`src/rtl/fetch_unit_if.sv`:
```
// rtl/fetch_unit_if.sv - fetch unit bundle: redirect, imem read port and decode-side instruction stream
interface fetch_unit_if;
    logic        redirect;
    logic [31:0] redirect_pc;
    logic        imem_read;
    logic [31:0] imem_address;
    logic        imem_resp;
    logic [31:0] imem_rdata;
    logic        instr_valid;
    logic        instr_ready;
    logic [31:0] instr;
    logic [31:0] instr_pc;

    modport master (
        input  redirect, redirect_pc, imem_resp, imem_rdata, instr_ready,
        output imem_read, imem_address, instr_valid, instr, instr_pc
    );

    modport slave (
        output redirect, redirect_pc, imem_resp, imem_rdata, instr_ready,
        input  imem_read, imem_address, instr_valid, instr, instr_pc
    );
endinterface

```
`src/rtl/fetch_unit.sv`:
```
// rtl/fetch_unit.sv - single-outstanding instruction fetcher feeding a {pc, instr} queue
module fetch_unit #(
    parameter logic [31:0] RESET_PC = 32'h0000_0060,
    parameter int          DEPTH    = 4
) (
    input logic          clk,
    input logic          rst,
    fetch_unit_if.master bus
);
    localparam int PTR_W = $clog2(DEPTH);
    localparam logic [PTR_W:0] FULL = (PTR_W + 1)'(DEPTH);

    typedef enum logic [1:0] {IDLE, REQ, DISCARD} state_t;

    state_t           state;
    logic [31:0]      fetch_pc;
    logic [31:0]      pc_mem  [DEPTH];
    logic [31:0]      ins_mem [DEPTH];
    logic [PTR_W-1:0] rd_ptr;
    logic [PTR_W-1:0] wr_ptr;
    logic [PTR_W:0]   count;
    logic             push;
    logic             pop;
    logic             has_room;
    logic             unused_pc_lsbs;

    assign unused_pc_lsbs = ^bus.redirect_pc[1:0];

    assign pop      = (count != '0) && bus.instr_ready;
    assign push     = (state == REQ) && bus.imem_resp && !bus.redirect;
    assign has_room = (count < FULL) || pop;

    assign bus.instr_valid = (count != '0);
    assign bus.instr       = bus.instr_valid ? ins_mem[rd_ptr] : 32'd0;
    assign bus.instr_pc    = bus.instr_valid ? pc_mem[rd_ptr]  : 32'd0;

    // Queue storage carries no reset; count/pointers alone decide what is visible.
    always_ff @(posedge clk) begin
        if (push) begin
            pc_mem[wr_ptr]  <= fetch_pc;
            ins_mem[wr_ptr] <= bus.imem_rdata;
        end
    end

    always_ff @(posedge clk or posedge rst) begin
        if (rst) begin
            state            <= IDLE;
            fetch_pc         <= RESET_PC;
            bus.imem_read    <= 1'b0;
            bus.imem_address <= 32'd0;
            rd_ptr           <= '0;
            wr_ptr           <= '0;
            count            <= '0;
        end else begin
            // A redirect flushes the queue and wins over any same-cycle push or pop.
            if (bus.redirect) begin
                fetch_pc <= {bus.redirect_pc[31:2], 2'b00};
                rd_ptr   <= '0;
                wr_ptr   <= '0;
                count    <= '0;
            end else begin
                if (push) begin
                    wr_ptr   <= wr_ptr + 1'b1;
                    fetch_pc <= fetch_pc + 32'd4;
                end
                if (pop) begin
                    rd_ptr <= rd_ptr + 1'b1;
                end
                count <= count + {{PTR_W{1'b0}}, push} - {{PTR_W{1'b0}}, pop};
            end

            case (state)
                IDLE: begin
                    if (!bus.redirect && has_room) begin
                        state            <= REQ;
                        bus.imem_read    <= 1'b1;
                        bus.imem_address <= fetch_pc;
                    end
                end
                REQ: begin
                    if (bus.imem_resp) begin
                        state         <= IDLE;
                        bus.imem_read <= 1'b0;
                    end else if (bus.redirect) begin
                        // Keep the abandoned address on the bus until memory answers.
                        state <= DISCARD;
                    end
                end
                DISCARD: begin
                    if (bus.imem_resp) begin
                        state         <= IDLE;
                        bus.imem_read <= 1'b0;
                    end
                end
                default: begin
                    state         <= IDLE;
                    bus.imem_read <= 1'b0;
                end
            endcase
        end
    end
endmodule

```
`src/flat_wrapper.sv`:
```
// flat-port wrapper written by rule: the top's interface ports become plain ports
module fetch_unit_flat 
#(
    parameter logic [31:0] RESET_PC = 32'h0000_0060,
    parameter int          DEPTH    = 4
)
  (clk, rst, bus_redirect, bus_redirect_pc, bus_imem_resp, bus_imem_rdata, bus_instr_ready, bus_imem_read, bus_imem_address, bus_instr_valid, bus_instr, bus_instr_pc);
  fetch_unit_if bus_i ();
  input logic clk;
  input logic rst;
  input wire logic [$bits(bus_i.redirect)-1:0] bus_redirect;
  input wire logic [$bits(bus_i.redirect_pc)-1:0] bus_redirect_pc;
  input wire logic [$bits(bus_i.imem_resp)-1:0] bus_imem_resp;
  input wire logic [$bits(bus_i.imem_rdata)-1:0] bus_imem_rdata;
  input wire logic [$bits(bus_i.instr_ready)-1:0] bus_instr_ready;
  output wire logic [$bits(bus_i.imem_read)-1:0] bus_imem_read;
  output wire logic [$bits(bus_i.imem_address)-1:0] bus_imem_address;
  output wire logic [$bits(bus_i.instr_valid)-1:0] bus_instr_valid;
  output wire logic [$bits(bus_i.instr)-1:0] bus_instr;
  output wire logic [$bits(bus_i.instr_pc)-1:0] bus_instr_pc;
  assign bus_i.redirect = bus_redirect;
  assign bus_i.redirect_pc = bus_redirect_pc;
  assign bus_i.imem_resp = bus_imem_resp;
  assign bus_i.imem_rdata = bus_imem_rdata;
  assign bus_i.instr_ready = bus_instr_ready;
  assign bus_imem_read = bus_i.imem_read;
  assign bus_imem_address = bus_i.imem_address;
  assign bus_instr_valid = bus_i.instr_valid;
  assign bus_instr = bus_i.instr;
  assign bus_instr_pc = bus_i.instr_pc;
  fetch_unit #(.RESET_PC(RESET_PC), .DEPTH(DEPTH)) u_core (.clk(clk), .rst(rst), .bus(bus_i));
endmodule
```
`config.mk`:
```
export PLATFORM = asap7
export DESIGN_NAME = fetch_unit_flat
export DESIGN_NICKNAME = d
export VERILOG_FILES = /design/src/rtl/fetch_unit_if.sv /design/src/rtl/fetch_unit.sv /design/src/flat_wrapper.sv
export SDC_FILE = /design/constraint.sdc
export NUM_CORES = 1
export LEC_CHECK = 0
export ABC_AREA = 0
export BUFFER_PORTS_ARGS = -buffer_cell BUFx4_ASAP7_75t_R
export CELL_PAD_IN_SITES_DETAIL_PLACEMENT = 0
export CELL_PAD_IN_SITES_GLOBAL_PLACEMENT = 1
export CORE_MARGIN = 1
export CORE_UTILIZATION = 41
export CORNER = TC
export DETAILED_ROUTE_END_ITERATION = 7
export PLACE_DENSITY = 0.79
export REMOVE_ABC_BUFFERS = 1
export SLEW_MARGIN = 20
export SYNTH_ARGS = -nofsm -noshare
export SYNTH_HDL_FRONTEND = slang
export SYNTH_SLANG_ARGS = --single-unit
```
`constraint.sdc`:
```
# times in ps, capacitances in fF
create_clock -name clk -period 500 [get_ports clk]
set_input_delay 75 -clock clk [delete_from_list [all_inputs] [get_ports clk]]
set_output_delay 75 -clock clk [all_outputs]
set_load 1 [all_outputs]
```
# == Word level (Yosys, flattened, before mapping) ==
# Memory sizes are Yosys's and may differ from the RTL's.
# Index checks and enable logic that the tools add are counted.
# totals
wordCells,54
mem_count,2
inputBits,69
ram_bits,256
output_inout_bits,98
register_bits,74
# mem_list
name,depth,word_bits,read_ports,rd_clocked_by_memory_dff,write_ports,line,rtl
u_core.ins_mem,4,32,1,0,1,fetch_unit.sv:18,logic [31:0] ins_mem [DEPTH];
u_core.pc_mem,4,32,1,0,1,fetch_unit.sv:17,logic [31:0] pc_mem [DEPTH];
# classes
eq_ne,6
n_reduce_logical,14
n_mux,19
order_cmp,1
n_addsub,5
# op_table
operator,count
32-bit two-way mux,4
"32-bit by 3-bit adder with 32-bit output, second input constant",1
2-bit two-way mux,8
2-bit case mux with 3 select lines,1
"2-bit by 1-bit adder with 2-bit output, second input constant",2
1-bit logical AND,4
1-bit two-way mux,4
"2-bit by 1-bit inequality test with 1-bit output, second input constant",2
2-bit AND reduction,2
2-bit nonzero test,2
3-bit by 1-bit adder with 3-bit output,1
"3-bit < comparator, second input constant",1
3-bit two-way mux,1
"3-bit inequality test, second input constant",1
3-bit AND reduction,1
3-bit nonzero test,1
3-bit by 1-bit subtractor with 3-bit output,1
"2-bit by 1-bit equality test with 1-bit output, second input constant",1
"2-bit equality test, second input constant",1
2-bit zero test,1
"2-bit inequality test, second input constant",1
1-bit case mux with 2 select lines,1
2-bit OR reduction,1
1-bit zero test,1
1-bit logical OR,1

# == Logic depth before layout (Yosys ltp) ==
# Gate-level depths: netlist (run 1).
# depth
ltp_word,6
depth_mapped,7
mapped_depth_nobuf,4

# == Least setup slack after synthesis (run 1) ==
# Ideal clock, no wire load.
# synth_timing
kind,input to register
start,in bus_imem_resp
end,mem u_core.ins_mem[2][10]
slack_ps,191.6
arrival_time_ps,290.4
path_stages,7
t_required_ps,482.0
n_path_buf,3
setup_time_ps,18.0
path_cell_list,BUFx2 -> INVx1 -> OR5x1 -> BUFx2 -> NOR2x1 -> BUFx2 -> OA21x2
# synth_between
elab_chain_len,4
# synth_lines
element,line,rtl
from (decl),flat_wrapper.sv:13,input wire logic [$bits(bus_i.imem_resp)-1:0] bus_imem_resp;
1-bit logical AND (2 in a row),fetch_unit.sv:30,assign push = (state == REQ) && bus.imem_resp && !bus.redirect;
1-bit two-way mux,fetch_unit.sv:39,if (push) begin
1-bit two-way mux (implied by the code),fetch_unit.sv:41,ins_mem[wr_ptr] <= bus.imem_rdata;
to (decl),fetch_unit.sv:18,
# No other way between the ends.

# == Worst setup path in the final report (run 1) ==
# layout_timing
start,reg u_core.rd_ptr[0]
end,out bus_instr_pc[3]
# layout_between
elab_chain_len,2
# layout_lines
element,line,rtl
from (decl),fetch_unit.sv:19,logic [PTR_W-1:0] rd_ptr;
from (signal assigned),fetch_unit.sv:67,rd_ptr <= rd_ptr + 1'b1;
memory read 4 x 32 bit,n/a,
32-bit two-way mux,fetch_unit.sv:35,assign bus.instr_pc = bus.instr_valid ? pc_mem[rd_ptr] : 32'd0;
to (decl),flat_wrapper.sv:20,output wire logic [$bits(bus_i.instr_pc)-1:0] bus_instr_pc;
# No other way between the ends.

==> results of run 1 <==
==> path summary, 6_finish.rpt <==
path / endpoint / start
max reg2reg: u_core.pc_mem[3][5] / u_core.state[1]
max in group asynchronous: u_core.fetch_pc[6] / rst
min: u_core.fetch_pc[3] / bus_redirect_pc[3]
min reg2reg: u_core.pc_mem[1][28] / u_core.pc_mem[1][28]
min in group asynchronous: u_core.bus.imem_address[31] / rst
max: bus_instr_pc[3] / u_core.rd_ptr[0]
==> synthesized netlist by cell type, drive strengths merged, types with 6 or more instances <==
| cell type | count |
|---|---|
| DFFHQN | 248 |
| INV | 248 |
| OA21 | 232 |
| BUF | 192 |
| NAND2 | 161 |
| OA211 | 129 |
| AND3 | 124 |
| AOI21 | 98 |
| OR3 | 95 |
| AO21 | 89 |
| DFFASRHQN | 70 |
| AND2 | 22 |
| OR4 | 21 |
| NOR2 | 19 |
| AO31 | 15 |
| OR5 | 15 |
| OAI21 | 9 |
| OR2 | 9 |
| AO22 | 7 |
| NOR3 | 6 |
| XNOR2 | 6 |
==> per-stage QoR <==
step	TNS, ps	cells	setup slack (ps)	hold slack [ps]
final	0	2141	23.2	10.0
after global routing	0	2141	6.85	6.71
after CTS	0	2136	17.7	9.31
after detailed placement	0	2106	118	53.1
after global placement	0	2106	118	52.6
after floorplan	-218259	1728	-876	51.6
==> flip-flops by register name, summed over array words and instances (netlist names) <==
signal	flops
u_core.bus.imem_read	1
u_core.rd_ptr	2
u_core.state	2
u_core.wr_ptr	2
u_core.count	3
u_core.pc_mem	120
u_core.bus.imem_address	30
u_core.ins_mem	128
u_core.fetch_pc	30
==> layer usage <==
layer,vias to the layer above,GRT usage,part of all wire
M7,-,0,0
M3,932,0.190,0.47
M1,6356,-,-
M4,122,0.0219,0.091
M6,0,0,0
M2,9579,0.242,0.41
M5,0,0.0136,0.022
==> cell type report <==
class                      count  area [um2]
clock buffer                  26        6.97
clock inverter                 4       0.656
fill                        2820         310
inverter                     248        10.9
multi-input combinational   1088         112
sequential                   318        98.9
tap                          176        5.13
tie                           74        3.24
timing repair buffer         207        22.2
==> logic make-up after synthesis <==
kind of cell | after synthesis
compound gates | 595
xor+xnor | 10
simple gates | 482
flops | 318
other cells | 2
buf+inv | 440
fa+ha+maj | 1
==> power breakdown <==
part           internal [mW]  total [mW]  switching, mW
Sequential             0.961        1.07          0.106
Clock                  0.299       0.572          0.273
Combinational          0.288       0.505          0.217
Total                   1.55        2.14          0.596
==> repair_timing <==
item / CTS / global route
hold endpoints to repair: 0 / 7
endpoints found under the setup margin: 0 / 0
hold buffers: 0 / 1
==> worst max-delay path, delay by kind of cell (launching register included) <==
family / cells / cell delay, ps
AND/OR/NAND/NOR: 1 / 15
AO/OA/AOI/OAI: 2 / 62
buffers and inverters: 3 / 121
flip-flops: 1 / 98
==> summary.md, run 1 <==
| Metric | Value |
|---|---|
| Outcome | `complete, no violations` |
| Post-DP HPWL | `3360 um` |
| ANT cells | `0` |
| Clk slew on worst S/H paths | `between 15 and 20 ps` |
| R2R depth | `6` |
| Crit path max fanout | `45` |
| Worst EP arrival | `402 ps` |
| RSZ-0062 raised after global routing | `no` |
| Largest net degree at the start of global routing | `149` |
| CTS Sinks | `318` |
| Ys async rst share | `0.220` |
| TritonCTS Buffers | `19` |
| Routed M3 length | `2650 um` |
| Top post-synthesis cells by area | `DFFHQNx1 (31%), DFFASRHQNx1 (11%), OA21x2 (10%), OA211x2 (6.4%), NAND2x1 (6.0%)` |
| GRT Util Overall | `0.0959` |
| GPL Wtd Cong | `about 0.54` |
| Flop2flop setup slack | `126 ps` |
| Slew headroom | `0.283` |
| P_leak | `232 nW` |
| Slowest CP cell | `DFFASRHQNx1` |
| Mean Syn Cell Area | `0.128 um2` |
| Area growth syn-to-layout | `10.0%` |
| Fmax | `2100 MHz` |
| Wire per inst | `2.61 um` |
| Max-slew violation count | `0` |
| VDD IR max | `just under 3 mV` |
| Post-DP Area | `approximately 250 um2` |
| First-pass iteration count of the detailed router | `4` |
| Initial DRC count | `412` |
| Share of cells above drive strength 1 | `0.340` |
| Post-synthesis compound-gate area fraction | `0.280` |
| Crit-path max cell delay | `just under 100 ps` |
| Routed length on M4 | `506 um` |
| Core footprint | `570 um2` |
| Die ar. | `676 um2` |
| Min Tclk post-route | `~480 ps` |
| Drt drc | `0` |
| Most common cell after layout, fill and taps aside | `DFFHQNx1` |
| Clock Tree Root | `BUFx8` |
| Worst skew pair latency | `90 ps` |
| Max clock buf depth | `3` |
| IO Count | `around 170` |
| Final Cell Area | `260 um2` |
| DRT antenna net count | `0` |
| CP most frequent cell | `BUFx6f` |
| Setup Skew | `roughly 10 ps` |
| First-pass GRT wire length | `between 8000 and 9000 um` |
| Die width | `26.0 um` |
| H-tree depth | `1` |
| Final setup viols | `0` |
| Area share of fa/ha/maj cells after synthesis | `0.000555` |
| Finished Core Util | `0.456` |
| Die H | `26.0 um` |
| Design Power | `2.14 mW` |
| Slew at the pin closest to its max-slew limit | `230 ps` |
| Fin. Hold Viols | `0` |
| Post-CTS setup buffers | `0` |
| Largest family of logic cells by synthesized area | `compound AO/OA/AOI/OAI gates` |
| Post-synthesis simple-gate area fraction | `0.186` |
| Primary FF master, synth | `DFFHQNx1` |
| M2 wire length | `2300 um` |
| Rows | `88` |
| Ys Warns | `1` |
| Largest area contributor in the netlist | `DFFHQNx1` |
| Total gr overflow | `0` |
| Nets | `around 2000` |
| Most frequent cells in the layout | `DFFHQNx1 (248), INVx1 (246), OA21x2 (232)` |
| Crit start category | `register` |
| Total Wirelength | `between 5000 and 6000 um` |
| Hold Path Cell Cnt | `3` |
| Routed vias/inst | `between 7 and 8` |
| Chain of cells forming the critical path | `BUFx6f, BUFx6f, NAND2x1, OA211x2, OA21x2, BUFx4` |
| Post-Syn Area | `236 um2` |
| Xor-xnor portion of the synthesized cell area | `0.00679` |
| Seq/Total Area, Yosys | `0.418` |
| Top cell type's share of synthesized area | `0.306` |
| Worst EP required | `425 ps` |
| Final Cycle Share | `0.954` |
| CTS resizes | `0` |
| Synth Instances | `1848` |
| Vias in the first global route | `15100` |
| CTS tree | `built` |
| IO Port Bufs | `160` |
| Max_cap viols | `0` |
| Worst setup EP type | `output pin` |
| Initial Utilization | `0.415` |
| WS Path Type | `reg -> out` |
| Vias | `around 17000` |
| Synth unique cells | `43` |
| PwrDens | `8250 nW/um2` |
| Flops & latches, synth | `318` |
| Hold Crit Class | `in -> reg` |
(Power assumes the default switching activity.)
==> run 2: changes to the inputs <==
--- a/config.mk
+++ b/config.mk
@@ -9,13 +9,13 @@
 export BUFFER_PORTS_ARGS = -buffer_cell BUFx4_ASAP7_75t_R
 export CELL_PAD_IN_SITES_DETAIL_PLACEMENT = 0
 export CELL_PAD_IN_SITES_GLOBAL_PLACEMENT = 1
+export CORE_ASPECT_RATIO = 2
 export CORE_MARGIN = 1
 export CORE_UTILIZATION = 41
 export CORNER = TC
 export DETAILED_ROUTE_END_ITERATION = 7
 export PLACE_DENSITY = 0.79
 export REMOVE_ABC_BUFFERS = 1
-export SLEW_MARGIN = 20
 export SYNTH_ARGS = -nofsm -noshare
 export SYNTH_HDL_FRONTEND = slang
 export SYNTH_SLANG_ARGS = --single-unit
==> constraint.sdc (replaced) <==
# times in ps, capacitances in fF
create_clock -name clk -period 500 [get_ports clk]
set_input_delay 75 -clock clk [delete_from_list [all_inputs] [get_ports clk]]
set_output_delay 75 -clock clk [all_outputs]
set_load 10 [all_outputs]
==> summary.md, run 2 (synthesis results as in run 1) <==
| Metric | Value |
|---|---|
| Max clock buf depth | `3 (unchanged)` |
| Sw Ratio | `0.314 (+0.0357)` |
| RSZ-0062 raised after global routing | `no` |
| Sw Pwr | `0.697 mW (+17%)` |
| Initial DRC count | `400 (-2.9%)` |
| Largest net degree at the start of global routing | `101 (-32%)` |
| Pre-CTS setup slack | `102 ps (-15.6 ps)` |
| IO Port Bufs | `160 (unchanged)` |
| CTS Sinks | `318 (unchanged)` |
| # hold bufs at CTS | `0 (unchanged)` |
| Worst EP arrival | `423 ps (+21 ps)` |
| Vias in the first global route | `15400 (+1.9%)` |
| Share of cells above drive strength 1 | `0.337 (-0.00286)` |
| Die ar. | `682 um2 (+0.86%)` |
| WS Path Type | `reg -> out` |
| Worst path top cell family by delay | `buffers and inverters` |
| Worst skew pair latency | `88 ps (-2 ps)` |
| Clk slew on worst S/H paths | `18 ps (-2 ps)` |
| Most flops, register | `u_core.ins_mem` |
| PwrDens | `8550 nW/um2 (+3.7%)` |
| Part of the power in registers | `0.480 (-0.018)` |
| Worst setup EP type | `output pin` |
| Final std cells w/o fill | `2205 (+3.0%)` |
| Slew at the pin closest to its max-slew limit | `284 ps (+54.8 ps)` |
| Top flop regs | `u_core.ins_mem (128), u_core.pc_mem (120)` |
| Slowest CP cell | `DFFASRHQNx1` |
| DP Cell Count | `2176 (+3.3%)` |
| Clk pwr share | `0.246 (-0.021)` |
| Routed vias/inst | `7.50 (-5.5%)` |
| DRT antenna net count | `0 (unchanged)` |
| Fmax | `2010 MHz (-4.3%)` |
| Worst EP required | `425 ps (about the same)` |
| Min Tclk post-route | `498 ps (+21.3 ps)` |
| GRT Util Overall | `0.0951 (-0.000819)` |
| Most frequent cells in the layout | `DFFHQNx1 (248), INVx1 (246), OA21x2 (232)` |
| P_leak | `227 nW (-2.4%)` |
| Crit-path max cell delay | `66 ps (-32 ps)` |
| Total Wirelength | `5490 um (-1.6%)` |
| Initial Utilization | `0.414 (-0.000561)` |
| VDD IR max | `3.56 mV (+22%)` |
| Outcome | `complete, no violations` |
| CTS resizes | `0 (unchanged)` |
| Worst Slack Setup Final | `1.92 ps (-21.3 ps)` |
| Fin. Hold Viols | `0 (unchanged)` |
| Post-DP HPWL | `3390 um (+0.87%)` |
| Drt drc | `0 (unchanged)` |
| IO Count | `167 (unchanged)` |
| Crit start category | `register` |
| Area growth syn-to-layout | `9.99% (about the same)` |
| Chain of cells forming the critical path | `BUFx6f, BUFx10, NAND2x1, OA211x2, OA21x2, BUFx4` |
| Rows | `125 (+42%)` |
| Total gr overflow | `0 (unchanged)` |
| GPL Wtd Cong | `0.533 (-1.6%)` |
| Comb power frac | `0.275 (+0.040)` |
| Core footprint | `570 um2 (+0.14%)` |
| Setup Skew | `8.82 ps (-1.28 ps)` |
| Die H | `35.9 um (+38%)` |
| Vias | `16500 (-2.7%)` |
| H-tree depth | `1 (unchanged)` |
| ANT cells | `0 (unchanged)` |
| Clock Tree Root | `BUFx8` |
| CTS tree | `built` |
| TritonCTS Buffers | `17 (-2)` |
| Max_cap viols | `0 (unchanged)` |
| Post-CTS setup buffers | `0 (unchanged)` |
| Internal power | `1.53 mW (-1.4%)` |
| First-pass GRT wire length | `8380 um (+0.44%)` |
| Wire per inst | `2.49 um (-4.5%)` |
| First-pass iteration count of the detailed router | `4 (unchanged)` |
| Max-slew violation count | `0 (unchanged)` |
| Most common cell after layout, fill and taps aside | `DFFHQNx1` |
| Post-DP Area | `252 um2 (+0.67%)` |
| Max FFs per register | `128 (unchanged)` |
| Final Cell Area | `260 um2 (about the same)` |
| Hold Crit Class | `in -> reg` |
| Die width | `19.0 um (-27%)` |
| Nets | `2014 (-0.54%)` |
| Worst path bufs/invs | `3 (unchanged)` |
| Crit path max fanout | `84 (+87%)` |
| Final setup viols | `0 (unchanged)` |
| Slew headroom | `0.111 (-0.171)` |
| Final Cycle Share | `0.996 (+0.0427)` |
==> run 2: changes by cell type in the layout (fill, tap and decap cells not counted), sizes merged <==
cell  before  now
BUF      233  222
INV      251  252
==> run 2: cell type report <==
| class | count | area (um2) |
|---|---|---|
| Fill cell | 2870 | 311 |
| Multi-Input combinational cell | 1088 | 112 |
| Sequential cell | 318 | 98.9 |
| Timing Repair Buffer | 198 | 20.3 |
| Inverter | 248 | 10.9 |
| Tap cell | 250 | 7.29 |
| Clock buffer | 24 | 6.47 |
| Tie cell | 74 | 3.24 |
| Clock inverter | 5 | 0.685 |
==> run 2: per-stage QoR <==
step | total power, mW | hold slack, ps | TNS, ps | util
CTS | 2.23 | 5.68 | 0 | 0.455
global route | 2.28 | 6.09 | 0 | 0.456
finish | 2.22 | 10.9 | 0 | 0.456
floorplan | 1.59 | 51.6 | -219500 | -
detailed placement | 1.70 | 53.2 | 0 | 0.443
global placement | 1.69 | 52.6 | 0 | 0.443
==> run 2: final timing paths <==
kind,from,end,slack [ps],depth (start not counted)
min reg2reg,u_core.pc_mem[1][10],u_core.pc_mem[1][10],53,1
max in group asynchronous,rst,u_core.wr_ptr[0],359,3
max reg2reg,u_core.state[0],u_core.pc_mem[1][17],107,5
max,u_core.rd_ptr[0],bus_instr_pc[7],2,6
min,bus_redirect_pc[18],u_core.fetch_pc[18],11,3
min in group asynchronous,rst,u_core.fetch_pc[18],25,2
==> run 2: layer usage <==
metal | GRT usage | wire length, um | vias to the layer above
M3 | 0.211 | 2880 | 932
M6 | 0 | 0 | 0
M7 | 0 | 0 | -
M4 | 0.0171 | 460 | 101
M5 | 0.0199 | 144 | 0
M1 | - | - | 6334
M2 | 0.210 | 2000 | 9165
==> run 2: power by group through the flow <==
stage	Sequential (mW)	Combinational, mW	Clock [mW]
2_1_floorplan	1.09	0.498	0
3_3_place_gp	1.09	0.605	0
3_5_place_dp	1.09	0.610	0
4_1_cts	1.07	0.613	0.552
5_1_grt	1.07	0.640	0.571
6_report	1.07	0.611	0.546
==> run 2: worst min-delay path: stages <==
cell and delay [ps]:
BUFx4 22, INVx1 9, OAI22x1 8
==> run 3: changes to the inputs <==
--- a/config.mk
+++ b/config.mk
@@ -6,7 +6,6 @@
 export NUM_CORES = 1
 export LEC_CHECK = 0
 export ABC_AREA = 0
-export BUFFER_PORTS_ARGS = -buffer_cell BUFx4_ASAP7_75t_R
 export CELL_PAD_IN_SITES_DETAIL_PLACEMENT = 0
 export CELL_PAD_IN_SITES_GLOBAL_PLACEMENT = 1
 export CORE_ASPECT_RATIO = 2
@@ -14,7 +13,8 @@
 export CORE_UTILIZATION = 41
 export CORNER = TC
 export DETAILED_ROUTE_END_ITERATION = 7
-export PLACE_DENSITY = 0.79
+export DONT_BUFFER_PORTS = 1
+export PLACE_DENSITY = 0.76
 export REMOVE_ABC_BUFFERS = 1
 export SYNTH_ARGS = -nofsm -noshare
 export SYNTH_HDL_FRONTEND = slang
==> summary.md, run 3 (synthesis results as in run 1) <==
| Metric | Value |
|---|---|
| PwrDens | `8640 nW/um2 (+1.0%)` |
| Worst EP required | `425 ps (about the same)` |
| Design Power | `2.12 mW (-4.4%)` |
| IO Port Bufs | `0 (-100%)` |
| WS Path Type | `reg -> out` |
| Pre-CTS setup slack | `128 ps (+25.5 ps)` |
| Die width | `19.0 um (unchanged)` |
| Slowest CP cell | `DFFASRHQNx1` |
| Most frequent cells in the layout | `DFFHQNx1 (248), INVx1 (246), OA21x2 (232)` |
| CTS Sinks | `318 (unchanged)` |
| Max FFs per register | `128 (unchanged)` |
| Finished Core Util | `0.431 (-0.0245)` |
| Final Cycle Share | `0.929 (-0.0675)` |
| Crit path max fanout | `77 (-8.3%)` |
| Setup tns final | `0 ps (unchanged)` |
| Hold Crit Class | `in -> reg` |
| Die H | `35.9 um (unchanged)` |
| Area growth syn-to-layout | `4.07%` |
| Rows | `125 (unchanged)` |
| Vias | `16200 (-2.2%)` |
| Wire per inst | `2.69 um (+8.2%)` |
| Routed vias/inst | `7.74 (+3.3%)` |
| H-tree depth | `1 (unchanged)` |
| Drt drc | `0 (unchanged)` |
| Slew headroom | `0.129 (+0.0176)` |
| ANT cells | `0 (unchanged)` |
| Top flop regs | `u_core.ins_mem (128), u_core.pc_mem (120)` |
| Most flops, register | `u_core.ins_mem` |
| P_leak | `204 nW (-9.8%)` |
| Die ar. | `682 um2 (unchanged)` |
| Max_cap viols | `0 (unchanged)` |
| Chain of cells forming the critical path | `BUFx10, NAND2x1, OA211x2, OA21x2` |
| TritonCTS Buffers | `17 (unchanged)` |
| GPL Wtd Cong | `0.537 (+0.64%)` |
| CTS tree | `built` |
| Outcome | `complete, no violations` |
| IO Count | `167 (unchanged)` |
| GRT Util Overall | `0.0969 (+0.00181)` |
| Max clock buf depth | `3 (unchanged)` |
| Min Tclk post-route | `464 ps (-33.8 ps)` |
| Fin. Hold Viols | `0 (unchanged)` |
| First-pass iteration count of the detailed router | `4 (unchanged)` |
| Worst setup EP type | `output pin` |
| Post-DP HPWL | `3430 um (+1.3%)` |
| Share of cells above drive strength 1 | `0.294 (-0.0427)` |
| Worst skew pair latency | `89 ps (about the same)` |
| Clock Tree Root | `BUFx8` |
| Worst Slack Setup Final | `35.7 ps (+33.8 ps)` |
| Initial DRC count | `335 (-16%)` |
| Fmax | `2150 MHz (+7.3%)` |
| Core footprint | `570 um2 (unchanged)` |
| Max-slew violation count | `0 (unchanged)` |
| Nets | `1899 (-5.7%)` |
| Clk slew on worst S/H paths | `21 ps (+3 ps)` |
| Worst EP arrival | `389 ps (-34 ps)` |
| Initial Utilization | `0.414 (unchanged)` |
| RSZ-0062 raised after global routing | `no` |
| Total gr overflow | `0 (unchanged)` |
| Crit-path max cell delay | `70 ps (+4 ps)` |
| Total Wirelength | `5620 um (+2.4%)` |
| Flop2flop setup slack | `121 ps (+14 ps)` |
| DRT antenna net count | `0 (unchanged)` |
| VDD IR max | `2.94 mV (-17%)` |
| Final setup viols | `0 (unchanged)` |
| Most common cell after layout, fill and taps aside | `DFFHQNx1` |
| Setup Skew | `10.6 ps (+1.79 ps)` |
| Largest net degree at the start of global routing | `145 (+44%)` |
| CTS resizes | `0 (unchanged)` |
| Crit start category | `register` |
| Post-CTS setup buffers | `0 (unchanged)` |
| Slew at the pin closest to its max-slew limit | `279 ps (-5.62 ps)` |
| Vias in the first global route | `14900 (-3.3%)` |
| First-pass GRT wire length | `8430 um (+0.62%)` |
[run 3: changes by cell type in the layout (fill, tap and decap cells not counted), moves of 2 or more]
cell,change
BUFx3,-2
BUFx2,+44
INVx5,-3
BUFx6f,+3
INVx3,+3
BUFx4,-160
[run 3: critical path, delay by kind of cell (launching register included)]
| kind | cells | cell delay, ps |
|---|---|---|
| buf+inv | 1 | 37 |
| simple gates | 1 | 46 |
| flops | 1 | 70 |
| compound gates | 2 | 78 |
[run 3: stage by stage]
stage,area (um2),hold WS (ps),cells
final,246,4.27,2088
after global routing,246,0.00382,2088
after CTS,245,0.0311,2081
after detailed placement,236,53.2,2016
after global placement,236,52.7,2016
after floorplan,225,51.6,1728
[run 3: worst paths after layout]
check                                     start                           to  depth (start not counted)
hold reg to reg            u_core.pc_mem[1][27]         u_core.pc_mem[1][27]                          1
max in group asynchronous                   rst             u_core.rd_ptr[1]                          2
hold / removal               bus_redirect_pc[5]           u_core.fetch_pc[5]                          2
setup / recovery               u_core.rd_ptr[0]                bus_instr[25]                          4
min in group asynchronous                   rst  u_core.bus.imem_address[20]                          1
setup reg to reg                u_core.state[0]         u_core.pc_mem[3][21]                          5
[run 3: layout make-up]
cell class                 instances  area (um2)
clock buffer                      21        5.85
clock inverter                     6       0.452
fill                            2749         325
inverter                         248        10.9
multi-input combinational       1088         112
sequential                       318        98.9
tap                              250        7.29
tie                               74        3.24
timing repair buffer              83        7.30
[run 3: repair_timing]
action / in CTS / in global routing
endpoints found under the setup margin: 0 / 0
hold buffers: 38 / 7
endpoints found under the hold margin: 55 / 10
[run 3: routing by layer]
metal	vias to the layer above	wire length (um)	GRT usage
M1	6103	-	-
M2	9085	2020	0.208
M3	892	2990	0.219
M4	86	499	0.0235
M5	0	114	0.0159
M6	0	0	0
M7	-	0	0
[run 3: where the power goes]
part	total, mW	switching, mW	leakage (nW)	internal, mW
registers	1.07	0.107	68.0	0.959
logic	0.547	0.310	127	0.237
clock network	0.511	0.259	9.59	0.252
